`config.mk`:
```
export PLATFORM = asap7
export DESIGN_NAME = booth_mult_r4
export DESIGN_NICKNAME = d
export VERILOG_FILES = /design/src/rtl/booth_pkg.sv /design/src/rtl/booth_r4_encoder.sv /design/src/rtl/booth_mult_r4.sv
export SDC_FILE = /design/constraint.sdc
export NUM_CORES = 1
export LEC_CHECK = 0
export BUFFER_PORTS_ARGS = -buffer_cell BUFx2_ASAP7_75t_R
export CELL_PAD_IN_SITES_DETAIL_PLACEMENT = 1
export CELL_PAD_IN_SITES_GLOBAL_PLACEMENT = 1
export CORE_ASPECT_RATIO = 0.5
export CORE_MARGIN = 2.5
export CORE_UTILIZATION = 52
export CORNER = BC
export DETAILED_ROUTE_END_ITERATION = 16
export GPL_TIMING_DRIVEN = 0
export PLACE_DENSITY = 0.88
export SYNTH_ARGS = -nofsm -noshare
export SYNTH_HDL_FRONTEND = slang
export SYNTH_HIERARCHICAL = 1
export SYNTH_MINIMUM_KEEP_SIZE = 0
export SYNTH_SLANG_ARGS = --single-unit
```
`constraint.sdc`:
```
# times in ps, capacitances in fF
create_clock -name clk -period 1220 [get_ports clk]
set_input_delay 61 -clock clk [delete_from_list [all_inputs] [get_ports clk]]
set_output_delay 61 -clock clk [all_outputs]
set_load 2 [all_outputs]
```
`src/rtl/booth_pkg.sv`:
```
// ---------------------------------------------------------------------------
// booth_pkg
// Shared definitions for the radix-4 Booth multiplier family.
//   - FSM state encoding (legacy-compatible localparams plus a typed enum)
//   - Booth digit select encoding produced by booth_r4_encoder
//   - booth_iters(): number of radix-4 iterations for a given operand width
// No ports (package).
// ---------------------------------------------------------------------------
package booth_pkg;

    // Raw state codes. The enum below is built on them so that older code
    // comparing against plain 2-bit constants still matches.
    localparam logic [1:0] ST_IDLE = 2'd0;
    localparam logic [1:0] ST_RUN  = 2'd1;
    localparam logic [1:0] ST_DONE = 2'd2;

    typedef enum logic [1:0] {
        IDLE = ST_IDLE,
        RUN  = ST_RUN,
        DONE = ST_DONE
    } state_e;

    // Selected multiple of the multiplicand for one radix-4 digit.
    typedef enum logic [2:0] {
        ZERO   = 3'd0,
        PLUS1  = 3'd1,
        PLUS2  = 3'd2,
        MINUS1 = 3'd3,
        MINUS2 = 3'd4
    } digit_e;

    // Operands are extended by two bits (WIDTH+2, always even), and each
    // iteration retires two multiplier bits.
    function automatic int booth_iters(input int width);
        return width / 2 + 1;
    endfunction

endpackage

```
`src/rtl/booth_r4_encoder.sv`:
```
// ---------------------------------------------------------------------------
// booth_r4_encoder
// Combinational radix-4 Booth recoder: maps the overlapping 3-bit multiplier
// window {q[i+1], q[i], q[i-1]} to a digit select in {0, +-1, +-2}.
// Ports:
//   window_i  in  3  multiplier window, MSB first
//   sel_o     out    digit select (booth_pkg::digit_e)
// ---------------------------------------------------------------------------
module booth_r4_encoder
    import booth_pkg::*;
(
    input  logic [2:0] window_i,
    output digit_e     sel_o
);

    always_comb begin
        sel_o = ZERO;
        case (window_i)
            3'b000:  sel_o = ZERO;
            3'b001:  sel_o = PLUS1;
            3'b010:  sel_o = PLUS1;
            3'b011:  sel_o = PLUS2;
            3'b100:  sel_o = MINUS2;
            3'b101:  sel_o = MINUS1;
            3'b110:  sel_o = MINUS1;
            3'b111:  sel_o = ZERO;
            default: sel_o = ZERO;
        endcase
    end

endmodule

```
`src/rtl/booth_mult_r4.sv`:
```
// ---------------------------------------------------------------------------
// booth_mult_r4
// Sequential radix-4 Booth multiplier with run-time signed/unsigned mode.
// One multiply at a time; two multiplier bits are retired per RUN cycle.
//
// Ports:
//   clk          in   1         rising-edge clock
//   rst          in   1         asynchronous active-high reset
//   start        in   1         request, accepted only in IDLE
//   signed_mode  in   1         1 = two's complement, 0 = unsigned
//   Md           in   WIDTH     multiplicand, captured on accepted start
//   Mr           in   WIDTH     multiplier, captured on accepted start
//   busy         out  1         high while RUN or DONE
//   done         out  1         one-cycle pulse when P is updated
//   P            out  2*WIDTH   product register, held until next completion
//   dbg_state_o  out  2         current FSM state (booth_pkg state codes)
//
// Handshake: start is sampled on every rising edge but only acts in IDLE;
// the accepting edge captures Md/Mr/signed_mode, after which those inputs
// may change freely. busy rises the cycle after acceptance and stays high
// through the DONE state. The DONE state's edge writes P and raises done
// for exactly one cycle; by then the FSM is back in IDLE, so a start held
// high in that done cycle is accepted at the following edge. start while
// busy is ignored and nothing is re-sampled.
//
// WIDTH must be even and >= 4.
// ---------------------------------------------------------------------------
module booth_mult_r4
    import booth_pkg::*;
#(
    parameter int WIDTH = 8
) (
    input  logic                 clk,
    input  logic                 rst,
    input  logic                 start,
    input  logic                 signed_mode,
    input  logic [WIDTH-1:0]     Md,
    input  logic [WIDTH-1:0]     Mr,
    output logic                 busy,
    output logic                 done,
    output logic [2*WIDTH-1:0]   P,
    output logic [1:0]           dbg_state_o
);

    // Extended operand width and iteration count.
    localparam int E  = WIDTH + 2;
    localparam int N  = booth_iters(WIDTH);
    localparam int CW = $clog2(N + 1);

    localparam logic [CW-1:0] CNT_N   = CW'(N);
    localparam logic [CW-1:0] CNT_ONE = CW'(1);

    // -----------------------------------------------------------------------
    // State
    // -----------------------------------------------------------------------
    state_e             state_q, state_d;
    logic [E:0]         a_q, a_d;       // accumulator, E+1 bits
    logic [E-1:0]       q_q, q_d;       // multiplier shift register
    logic               qm1_q, qm1_d;   // bit shifted out below Q[0]
    logic [E:0]         m_q, m_d;       // extended multiplicand
    logic [CW-1:0]      cnt_q, cnt_d;   // remaining RUN iterations
    logic [2*WIDTH-1:0] p_q, p_d;
    logic               done_q, done_d;

    // -----------------------------------------------------------------------
    // Operand extension: sign-extend in signed mode, zero-extend otherwise.
    // The extra high bits make an unsigned WIDTH-bit operand a positive
    // value in the signed datapath, so one algorithm covers both modes.
    // -----------------------------------------------------------------------
    logic       md_ext_bit;
    logic       mr_ext_bit;
    logic [E:0] md_ext;
    logic [E-1:0] mr_ext;

    assign md_ext_bit = signed_mode & Md[WIDTH-1];
    assign mr_ext_bit = signed_mode & Mr[WIDTH-1];
    assign md_ext     = {{3{md_ext_bit}}, Md};
    assign mr_ext     = {{2{mr_ext_bit}}, Mr};

    // -----------------------------------------------------------------------
    // Booth digit and partial-product add
    // -----------------------------------------------------------------------
    digit_e     sel;
    logic [E:0] m_x2;
    logic [E:0] addend;
    logic [E:0] a_sum;

    booth_r4_encoder u_enc (
        .window_i ({q_q[1:0], qm1_q}),
        .sel_o    (sel)
    );

    // M fits in E-1 significant bits, so 2M still fits the E+1-bit accumulator.
    assign m_x2 = {m_q[E-1:0], 1'b0};

    always_comb begin
        addend = '0;
        case (sel)
            ZERO:    addend = '0;
            PLUS1:   addend = m_q;
            PLUS2:   addend = m_x2;
            MINUS1:  addend = -m_q;
            MINUS2:  addend = -m_x2;
            default: addend = '0;
        endcase
    end

    assign a_sum = a_q + addend;

    // Arithmetic shift right by two of {A', Q, q_m1}: the two low accumulator
    // bits move into the top of Q, and q_m1 picks up the old Q[1].
    logic [E:0]   a_shift;
    logic [E-1:0] q_shift;

    assign a_shift = {{2{a_sum[E]}}, a_sum[E:2]};
    assign q_shift = {a_sum[1:0], q_q[E-1:2]};

    // -----------------------------------------------------------------------
    // Next-state logic
    // -----------------------------------------------------------------------
    always_comb begin
        state_d = state_q;
        a_d     = a_q;
        q_d     = q_q;
        qm1_d   = qm1_q;
        m_d     = m_q;
        cnt_d   = cnt_q;
        p_d     = p_q;
        done_d  = 1'b0;

        case (state_q)
            IDLE: begin
                if (start) begin
                    m_d     = md_ext;
                    q_d     = mr_ext;
                    qm1_d   = 1'b0;
                    a_d     = '0;
                    cnt_d   = CNT_N;
                    state_d = RUN;
                end
            end

            RUN: begin
                a_d   = a_shift;
                q_d   = q_shift;
                qm1_d = q_q[1];
                cnt_d = cnt_q - CNT_ONE;
                // Last digit retired this cycle; counter lands on 0.
                if (cnt_q == CNT_ONE) begin
                    state_d = DONE;
                end
            end

            DONE: begin
                // Full product lives in {A, Q}; the low 2*WIDTH bits are exact
                // in both modes, the upper bits are only sign/guard bits.
                p_d     = {a_q[2*WIDTH-E-1:0], q_q};
                done_d  = 1'b1;
                state_d = IDLE;
            end

            default: begin
                state_d = IDLE;
            end
        endcase
    end

    // -----------------------------------------------------------------------
    // Registers
    // -----------------------------------------------------------------------
    always_ff @(posedge clk or posedge rst) begin
        if (rst) begin
            state_q <= IDLE;
            a_q     <= '0;
            q_q     <= '0;
            qm1_q   <= 1'b0;
            m_q     <= '0;
            cnt_q   <= '0;
            p_q     <= '0;
            done_q  <= 1'b0;
        end else begin
            state_q <= state_d;
            a_q     <= a_d;
            q_q     <= q_d;
            qm1_q   <= qm1_d;
            m_q     <= m_d;
            cnt_q   <= cnt_d;
            p_q     <= p_d;
            done_q  <= done_d;
        end
    end

    // -----------------------------------------------------------------------
    // Outputs
    // -----------------------------------------------------------------------
    assign busy        = (state_q != IDLE);
    assign done        = done_q;
    assign P           = p_q;
    assign dbg_state_o = state_q;

endmodule
```
==> results.ini, run 1 <==
[outcome]
status=finished clean

[synthesis]
synth_ff_type=DFFASRHQNx1
synthCells=386
yosys.area_share.adder=0.0199
synth_seq_area_share=0.362
syn_area_um2=53.5
synth_area_per_cell_um2=0.138
yosysTopAreaCell=DFFASRHQNx1
synth-xor-area-share=0.0641
synth_seq_cells=51
synth_comb_area_leader=compound AO/OA/AOI/OAI gates
synth_top_cell_area_share=0.362
ys_async_sr_fraction=1.00
synth_compound_area_frac=0.262
synth_area_leaders=DFFASRHQNx1, OA21x2, NAND2x1, OR3x1, XNOR2x2
yosys.cell_count.top_type=DFFASRHQNx1
yosysWarnings=33
yosys.area_share.simple=0.208
synthTopCellsByCount=DFFASRHQNx1, INVx1, OA21x2
synth_cell_type_count=46

[drt]
dr.pass1.iters=4
wl_per_cell_um=2.29
via_count=3910
final_antenna_net_count=0
drt_iter0_drc=90
drc=0
route.m4.wl_um=129
wl_m3_um=601
vias_per_cell=7.31
wl_m2_um=478
routed_wl_um=1220

[timing]
setup_viol=0
setup_tns_ps=0
final.setup_skew_ps=3.38
fmax_mhz=2210
fin_crit_sh=0.371
finalMaxSlewViolations=0
hold_violations=0
rsz0062_at_grt=no
maxSlewHeadroom=0.725
min_period_ps=453
tightest_slew_ps=88.1

[global_routing]
grt_max_degree=22
grt_pass1_vias=3735
grt_first_pass_wirelength_um=1950
gr-total-overflow=0
track_usage=0.0632

[floorplanning]
core.rowCount=25
die_w_um=19.3
core_um2=96.2
die_h_um=12.2
fp.dieArea_um2=235
start_util=0.555
ios=40

[clocking]
postCtsHoldBufs=0
root_buffer=BUFx4
cts.clk_slew.worst_paths_ps=23
cts_sinks=51
postCtsSetupRepairBufs=0
cts-resized-gates=0
cts_tree=built
cts_buffer_depth=2
htree_levels=2
numCtsBuffers=5
clock_latency_ps=45

[place]
hpwlAfterDp_um=970
globalplace.congestion=0.550
place_area_um2=60.5
port_buffers=39

[critical_path]
cpPeakStageDelay_ps=49
worst-endpoint-required_ps=1253
crit_arrival_ps=486
cp_slowest_cell=DFFASRHQNx1
crit_type=reg2reg
cp_max_fo=10
worst_path_most_repeated_cell=OA21x2
crit_chain=INVx1 -> XOR2x1 -> OA21x2 -> BUFx3 -> INVx4 -> BUFx4f -> OA211x2 -> OA21x2 -> AO21x1 -> FAx1 -> OR2x2 -> AO21x1 -> AND4x1 -> OA21x2 -> OA31x2 -> MAJx2 -> OA211x2 -> OA221x2
worstSetupStartpointType=flip-flop
critPathCaptureType=flip-flop

[cells_and_area]
drive_above_1_share=0.398
fin_area_um2=61.3
fin_nets=506
insertedDiodeCount=0
filler_cell_count=733
syn_to_final_growth_pct=14.8
post-route-util=0.637

[hold_path]
hold_path.class=in2reg

[run]
timing.max_cap.violations=0

-- flip-flops by register name (all words and copies together) (netlist names) --
signal / flops
P: 16
cnt_q: 3
qm1_q: 1
dbg_state_o: 2
done: 1
q_q: 10
m_q: 9
a_q: 9
-- kinds of logic after synthesis --
group / Yosys count
AOI/OAI and AO/OA: 117
other: 1
DFF: 51
buffers and inverters: 74
xor gates and xnor gates: 21
and+or+nand+nor: 115
adders and majority gates: 7
-- final cells by class --
type                    count  area, um2  area share
multi-input cells         260       29.6       0.483
well taps                  50       1.46      0.0238
flip-flops and latches     51       19.3       0.315
clock inverters             2      0.190     0.00309
plain buffers              28       2.39      0.0390
clock buffers               6      0.685      0.0112
inverters                  46       2.08      0.0340
tie cells                  51       2.23      0.0364
repair buffers             41       3.37      0.0549
-- per-stage QoR --
stage	setup slack [ps]	cells	hold slack, ps
finish	767	535	27.7
global route	756	535	24.3
CTS	774	535	26.5
detailed placement	777	527	40.1
global placement	786	525	39.7
floorplan	811	436	38.0
-- cell usage in the layout (no fill, tap or decap), types with 4 or more instances in the layout --
cell type and instances:
AO211x2 4, AO21x1 20, BUFx3 5, NOR2x1 4, NAND3x1 5, BUFx4 5
OR3x1 24, AND4x1 4, AO32x1 5, DFFASRHQNx1 51, AND3x1 10, XNOR2x2 13
AO31x2 4, OA21x2 40, INVx1 43, OR4x1 9, AOI21x1 14, OR2x2 7
NAND2x1 32, TIEHIx1 51, AND2x2 12, OA211x2 16, BUFx2 57, XOR2x2 4
MAJx2 5
-- worst max-delay path: cells and delay by family, from the launching register on --
kind,cells,cell delay [ps]
buf+inv,4,72
flops,1,49
compound gates,9,175
simple gates,2,53
xor+xnor,1,20
fa+ha+maj,2,64
-- path summary, 6_finish.rpt --
path                         from  endpoint  slack (ps)  cells past startpoint
max                        q_q[0]    a_q[9]         767                     18
min                         Md[2]    m_q[2]          28                      2
max reg2reg                q_q[0]    a_q[9]         767                     18
min reg2reg                q_q[0]    q_q[0]          41                      1
max in group asynchronous     rst     P[12]        1114                      4
min in group asynchronous     rst      P[2]          31                      2
-- metal layers --
layer	GRT usage	share of wire	vias to the layer above
M6	0	0	0
M3	0.129	0.49	203
M4	0.0201	0.11	21
M2	0.147	0.39	2217
M1	-	-	1469
M5	0.00755	0.011	0
M7	0	0	-
Power of run 1 is left out: the tool's default activity adds up to more than one toggle a clock period on the data nets, which glitch-free logic cannot reach.
==> inputs of run 2 (changes only) <==
--- a/config.mk
+++ b/config.mk
@@ -5,16 +5,17 @@
 export SDC_FILE = /design/constraint.sdc
 export NUM_CORES = 1
 export LEC_CHECK = 0
+export ABC_AREA = 1
 export BUFFER_PORTS_ARGS = -buffer_cell BUFx2_ASAP7_75t_R
 export CELL_PAD_IN_SITES_DETAIL_PLACEMENT = 1
 export CELL_PAD_IN_SITES_GLOBAL_PLACEMENT = 1
 export CORE_ASPECT_RATIO = 0.5
 export CORE_MARGIN = 2.5
-export CORE_UTILIZATION = 52
+export CORE_UTILIZATION = 48
 export CORNER = BC
 export DETAILED_ROUTE_END_ITERATION = 16
 export GPL_TIMING_DRIVEN = 0
-export PLACE_DENSITY = 0.88
+export PLACE_DENSITY = 0.83
 export SYNTH_ARGS = -nofsm -noshare
 export SYNTH_HDL_FRONTEND = slang
 export SYNTH_HIERARCHICAL = 1
==> constraint.sdc (replaced) <==
# times in ps, capacitances in fF
create_clock -name clk -period 435 [get_ports clk]
set_input_delay 21.75 -clock clk [delete_from_list [all_inputs] [get_ports clk]]
set_output_delay 21.75 -clock clk [all_outputs]
set_load 2 [all_outputs]
==> results.ini, run 2 <==
[timing]
setup_viol=0  ; unchanged
setup_tns_ps=0  ; unchanged
rsz0062_at_grt=no
tightest_slew_ps=108  ; +20.2 ps
finalMaxSlewViolations=0  ; unchanged
fmax_mhz=2730  ; +24%
min_period_ps=366  ; -86.8 ps
hold_violations=0  ; unchanged
fin_crit_sh=0.842  ; +0.471
final.setup_skew_ps=3.61  ; +0.230 ps
maxSlewHeadroom=0.662  ; -0.0631

[synthesis]
yosys.cell_count.top_type=INVx1
synthCells=416  ; +7.8%
yosysTopAreaCell=DFFASRHQNx1
synth_top_cell_area_share=0.354  ; -0.00725
syn_area_um2=54.5  ; +2.0%
synth_area_leaders=DFFASRHQNx1, NOR2x1, OAI21x1, AO21x1, NAND2x1
synth_seq_area_share=0.354  ; -0.00725
synth_ff_type=DFFASRHQNx1
synth_cell_type_count=42  ; -8.7%
synthTopCellsByCount=INVx1, DFFASRHQNx1, NOR2x1
synth_seq_cells=51  ; unchanged
ys_async_sr_fraction=1.00  ; unchanged
synth_area_per_cell_um2=0.131  ; -5.3%
yosysWarnings=33  ; unchanged

[drt]
wl_per_cell_um=1.95  ; -15%
via_count=3917  ; +0.18%
vias_per_cell=6.71  ; -8.2%
final_antenna_net_count=0  ; unchanged
dr.pass1.iters=3  ; -1
drt_iter0_drc=103  ; +14%
routed_wl_um=1140  ; -6.8%
drc=0  ; unchanged

[critical_path]
worst-endpoint-required_ps=466  ; -787 ps
crit_arrival_ps=398  ; -89 ps
cp_slowest_cell=DFFASRHQNx1
r2r_slack_ps=69  ; -698 ps
critPathCaptureType=flip-flop
reg2reg_to=a_q[5]
rr_startpoint=q_q[0]
cp_max_fo=7  ; -3
crit_chain=INVx1 -> INVx1 -> AND3x1 -> INVx2 -> NAND2x2 -> NOR2x2 -> INVx3 -> NOR2x1 -> AO221x1 -> FAx1 -> INVx1 -> FAx1 -> AOI21x1 -> OAI21x1 -> OAI21x1 -> XOR2x2 -> OAI22x1
cpPeakStageDelay_ps=42  ; -7 ps
crit_type=reg2reg
cp.depth=17  ; -1
worstSetupStartpointType=flip-flop
worst-path-buf-inv=5  ; +1
worst_path_most_repeated_cell=INVx1
cp_top_family=compound AO/OA/AOI/OAI gates
worstSetupEndpoint=a_q[5]
reg2regPathDepth=17  ; -1
crit_path_start=q_q[0]

[place]
hpwlAfterDp_um=916  ; -5.5%
globalplace.congestion=0.548  ; -0.29%
place_area_um2=61.6  ; +1.9%
port_buffers=39  ; unchanged

[global_routing]
grt_first_pass_wirelength_um=1850  ; -5.2%
track_usage=0.0559  ; -0.00725
gr-total-overflow=0  ; unchanged
grt_max_degree=22  ; unchanged
grt_pass1_vias=3755  ; +0.54%

[cells_and_area]
seq_area_um2=19.3  ; unchanged
fin_nets=552  ; +9.1%
largest_register_ffs=16  ; unchanged
drive_above_1_share=0.266  ; -0.132
insertedDiodeCount=0  ; unchanged
fin_area_um2=63.6  ; +3.7%
filler_cell_count=838  ; +14%
final_common_cell=INVx1
final_cell_mix=INVx1, BUFx2, DFFASRHQNx1, TIEHIx1, NOR2x1
syn_to_final_growth_pct=16.7
multi_input_comb_area_um2=30.0  ; +1.5%

[clocking]
postCtsSetupRepairBufs=0  ; unchanged
cts_buffer_depth=2  ; unchanged
clock_latency_ps=45  ; about the same
numCtsBuffers=5  ; unchanged
root_buffer=BUFx4
cts.clk_slew.worst_paths_ps=23  ; about the same
htree_levels=2  ; unchanged
cts_tree=built
cts_sinks=51  ; unchanged

[floorplanning]
start_util=0.498  ; -0.0570
ios=40  ; unchanged
core_um2=109  ; +14%
die_w_um=20.1  ; +3.8%
fp.dieArea_um2=252  ; +7.0%
core.rowCount=27  ; +8.0%
die_h_um=12.5  ; +3.0%

[run]
timing.max_cap.violations=0  ; unchanged

[hold_path]
hold_path.class=in2reg

[outcome]
status=finished clean

[run 2: changes by cell type after synthesis, sizes merged, moves of 6 or more]
cell	before	now
BUF	28	16
OA21	40	8
OR4	9	2
OR3	24	2
XNOR2	16	2
OA211	16	7
OAI21	3	30
OR2	8	2
AOI21	14	22
AO21	20	37
NOR2	4	51
INV	46	76
NAND2	32	47
[run 2: layer usage]
layer | global-route usage | wire length (um)
M7 | 0 | 0
M6 | 0 | 0
M5 | 0.0131 | 38
M4 | 0.0116 | 72
M3 | 0.113 | 545
M2 | 0.132 | 483
[run 2: metrics by stage]
stage / utilization / setup WS [ps] / instances / hold slack [ps]
3_3_place_gp: 0.559 / 74.2 / 559 / 36.5
3_5_place_dp: 0.563 / 72.3 / 561 / 36.7
5_1_grt: 0.581 / 51.2 / 584 / 1.98
4_1_cts: 0.581 / 69.1 / 584 / 2.29
2_1_floorplan: - / 99.4 / 466 / 23.7
6_report: 0.581 / 68.7 / 584 / 4.70
[run 2: kinds of logic after synthesis]
family | after synthesis | synth area share
AOI/OAI and AO/OA | 123 | 0.249
buffers and inverters | 92 | 0.0941
xor gates and xnor gates | 9 | 0.0275
adders and majority gates | 3 | 0.00989
and+or+nand+nor | 137 | 0.264
other | 1 | 0.000802
DFF | 51 | 0.354
[run 2: final cells by class]
| class | instances | share of cell area |
|---|---|---|
| Multi-Input combinational cell | 272 | 0.472 |
| Sequential cell | 51 | 0.304 |
| Timing Repair Buffer | 57 | 0.0703 |
| Inverter | 76 | 0.0548 |
| Tie cell | 51 | 0.0351 |
| Buffer | 16 | 0.0259 |
| Tap cell | 54 | 0.0247 |
| Clock buffer | 6 | 0.0117 |
| Clock inverter | 1 | 0.00160 |
[run 2: how the worst min path moves through the flow]
stage	slack, ps	end	startpoint	cells after the start
global placement	36	m_q[2]	Md[2]	2
CTS	2	m_q[7]	Md[7]	3
finish	5	m_q[7]	Md[7]	3
detailed placement	37	m_q[5]	Md[5]	2
floorplan	24	m_q[8]	signed_mode	1
global route	2	m_q[7]	Md[7]	3
[run 2: what timing repair did]
item	in CTS	in global routing
resized for setup	0	0
hold buffers	16	0
hold endpoints to repair	13	0
[run 2: worst register-to-register path, stage delays in order, from the launching register on]
cell and delay, ps:
DFFASRHQNx1 42, INVx1 19, INVx1 12, AND3x1 29, INVx2 12, NAND2x2 16
NOR2x2 24, INVx3 18, NOR2x1 9, AO221x1 27, FAx1 25, INVx1 16
FAx1 26, AOI21x1 13, OAI21x1 16, OAI21x1 15, XOR2x2 24, OAI22x1 8
Power of run 2 is left out for the same reason.
==> inputs of run 3 (changes only) <==
==> constraint.sdc (replaced) <==
# times in ps, capacitances in fF
create_clock -name clk -period 340 [get_ports clk]
set_input_delay 17 -clock clk [delete_from_list [all_inputs] [get_ports clk]]
set_output_delay 17 -clock clk [all_outputs]
set_load 2 [all_outputs]
==> results.ini, run 3 (synthesis gave the netlist of run 2 again) <==
[outcome]
status=finished clean

[floorplanning]
fp.dieArea_um2=252  ; unchanged
die_h_um=12.5  ; unchanged
start_util=0.498  ; unchanged
core_um2=109  ; unchanged
ios=40  ; unchanged
core.rowCount=27  ; unchanged
die_w_um=20.1  ; unchanged

[clocking]
cts_buffer_depth=2  ; unchanged
cts_tree=built
cts.clk_slew.worst_paths_ps=24  ; about the same
numCtsBuffers=5  ; unchanged
root_buffer=BUFx4
cts_sinks=51  ; unchanged
htree_levels=2  ; unchanged
clock_latency_ps=45  ; about the same

[critical_path]
crit_arrival_ps=362  ; -36 ps
cp_max_fo=6  ; -1
worst-endpoint-required_ps=372  ; -94 ps
worstSetupStartpointType=flip-flop
crit_type=reg2reg
reg2reg_to=a_q[5]
critPathCaptureType=flip-flop
rr_startpoint=q_q[0]
reg2regPathDepth=15  ; -2
r2r_slack_ps=10  ; -59 ps

[global_routing]
grt_pass1_vias=3775  ; +0.53%
gr-total-overflow=0  ; unchanged
grt_first_pass_wirelength_um=1860  ; +0.60%
track_usage=0.0562  ; +0.000301
grt_max_degree=22  ; unchanged

[place]
place_area_um2=61.6  ; unchanged
hpwlAfterDp_um=916  ; unchanged
globalplace.congestion=0.548  ; unchanged
port_buffers=39  ; unchanged

[cells_and_area]
insertedDiodeCount=0  ; unchanged
final_common_cell=INVx1
syn_to_final_growth_pct=19.0
fin_nets=565  ; +2.4%
drive_above_1_share=0.295  ; +0.0286
largest_register_ffs=16  ; unchanged
final_cell_mix=INVx1, BUFx2, DFFASRHQNx1, TIEHIx1, NOR2x1
fin_area_um2=64.9  ; +2.0%

[drt]
routed_wl_um=1180  ; +3.5%
via_count=3966  ; +1.3%
wl_m2_um=492  ; +1.9%
vias_per_cell=6.64  ; -0.95%
wl_per_cell_um=1.98  ; +1.3%
dr.pass1.iters=3  ; unchanged
drt_iter0_drc=101  ; -1.9%
final_antenna_net_count=0  ; unchanged
wl_m3_um=576  ; +5.7%
route.m4.wl_um=74  ; +2.8%
drc=0  ; unchanged

[timing]
tightest_slew_ps=108  ; -0.130 ps
maxSlewHeadroom=0.662  ; about the same
finalMaxSlewViolations=0  ; unchanged
fmax_mhz=3030  ; +11%
fin_crit_sh=0.970  ; +0.128
setup_viol=0  ; unchanged
final.setup_skew_ps=4.13  ; +0.515 ps
min_period_ps=330  ; -36.3 ps
hold_violations=0  ; unchanged

[hold_path]
hold_path_depth=3  ; unchanged
hold_path.class=in2reg
holdPathEnd=q_q[5]
worstHoldStart=Mr[5]

[run]
timing.max_cap.violations=0  ; unchanged

## run 3: changes by cell type in the layout (fill, tap and decap cells not counted)
| cell | delta |
|---|---|
| INVx1 | -4 |
| OR3x2 | +1 |
| AND3x4 | +1 |
| OR3x1 | -1 |
| BUFx2 | +2 |
| BUFx3 | +11 |
| INVx2 | +4 |
| AND3x1 | -1 |
## run 3: worst max-delay path, stage by stage, from the launching register on
cell and delay, ps:
DFFASRHQNx1 45, INVx2 15, XNOR2x1 21, AOI21x1 10, BUFx6f 18, OR3x2 33, NAND2x1 11, AO221x1 22
FAx1 18, INVx1 19, FAx1 24, AOI21x1 17, OAI21x1 12, OAI21x1 18, XOR2x2 24, OAI22x1 8
## run 3: what timing repair did
item                                    in CTS  in global routing
gates cloned                                 0                  0
endpoints found under the setup margin       6                  2
hold endpoints to repair                    25                  1
hold buffers                                17                  1
setup buffers                                2                  9
pin swaps                                    4                  7
gates resized for setup                      3                  4
## run 3: metrics by stage
stage | setup TNS (ps) | std cells | hold slack, ps | setup slack (ps) | util
6_report | 0 | 597 | 1.32 | 10.1 | 0.593
5_1_grt | -3.84 | 597 | 0.782 | -2.71 | 0.593
4_1_cts | 0 | 587 | 0.507 | 2.86 | 0.584
3_5_place_dp | -74.4 | 561 | 32.0 | -22.7 | 0.563
3_3_place_gp | -64.7 | 559 | 31.7 | -20.8 | 0.559
2_1_floorplan | 0 | 466 | 18.9 | 4.41 | -
## run 3: cell type report
class,instances,area (um2)
fillers,832,44.5
multi-input cells,272,30.2
flip-flops and latches,51,19.3
repair buffers,70,5.58
inverters,76,3.54
tie cells,51,2.23
plain buffers,16,1.65
well taps,54,1.57
clock buffers,6,0.744
clock inverters,1,0.102
## run 3: metal layers
layer,vias up,share of wire,global-route usage
M7,-,0,0
M6,0,0,0
M5,0,0.031,0.0128
M4,26,0.063,0.0120
M3,149,0.49,0.114
M2,2263,0.42,0.132
M1,1528,-,-
## run 3: worst max path at each step
stage	startpoint	to	slack (ps)
finish	q_q[0]	a_q[5]	10
global route	q_q[0]	a_q[5]	-3
CTS	qm1_q	a_q[5]	3
detailed placement	q_q[0]	a_q[5]	-23
global placement	q_q[0]	a_q[5]	-21
floorplan	q_q[0]	a_q[5]	4
Power of run 3 is left out for the same reason.
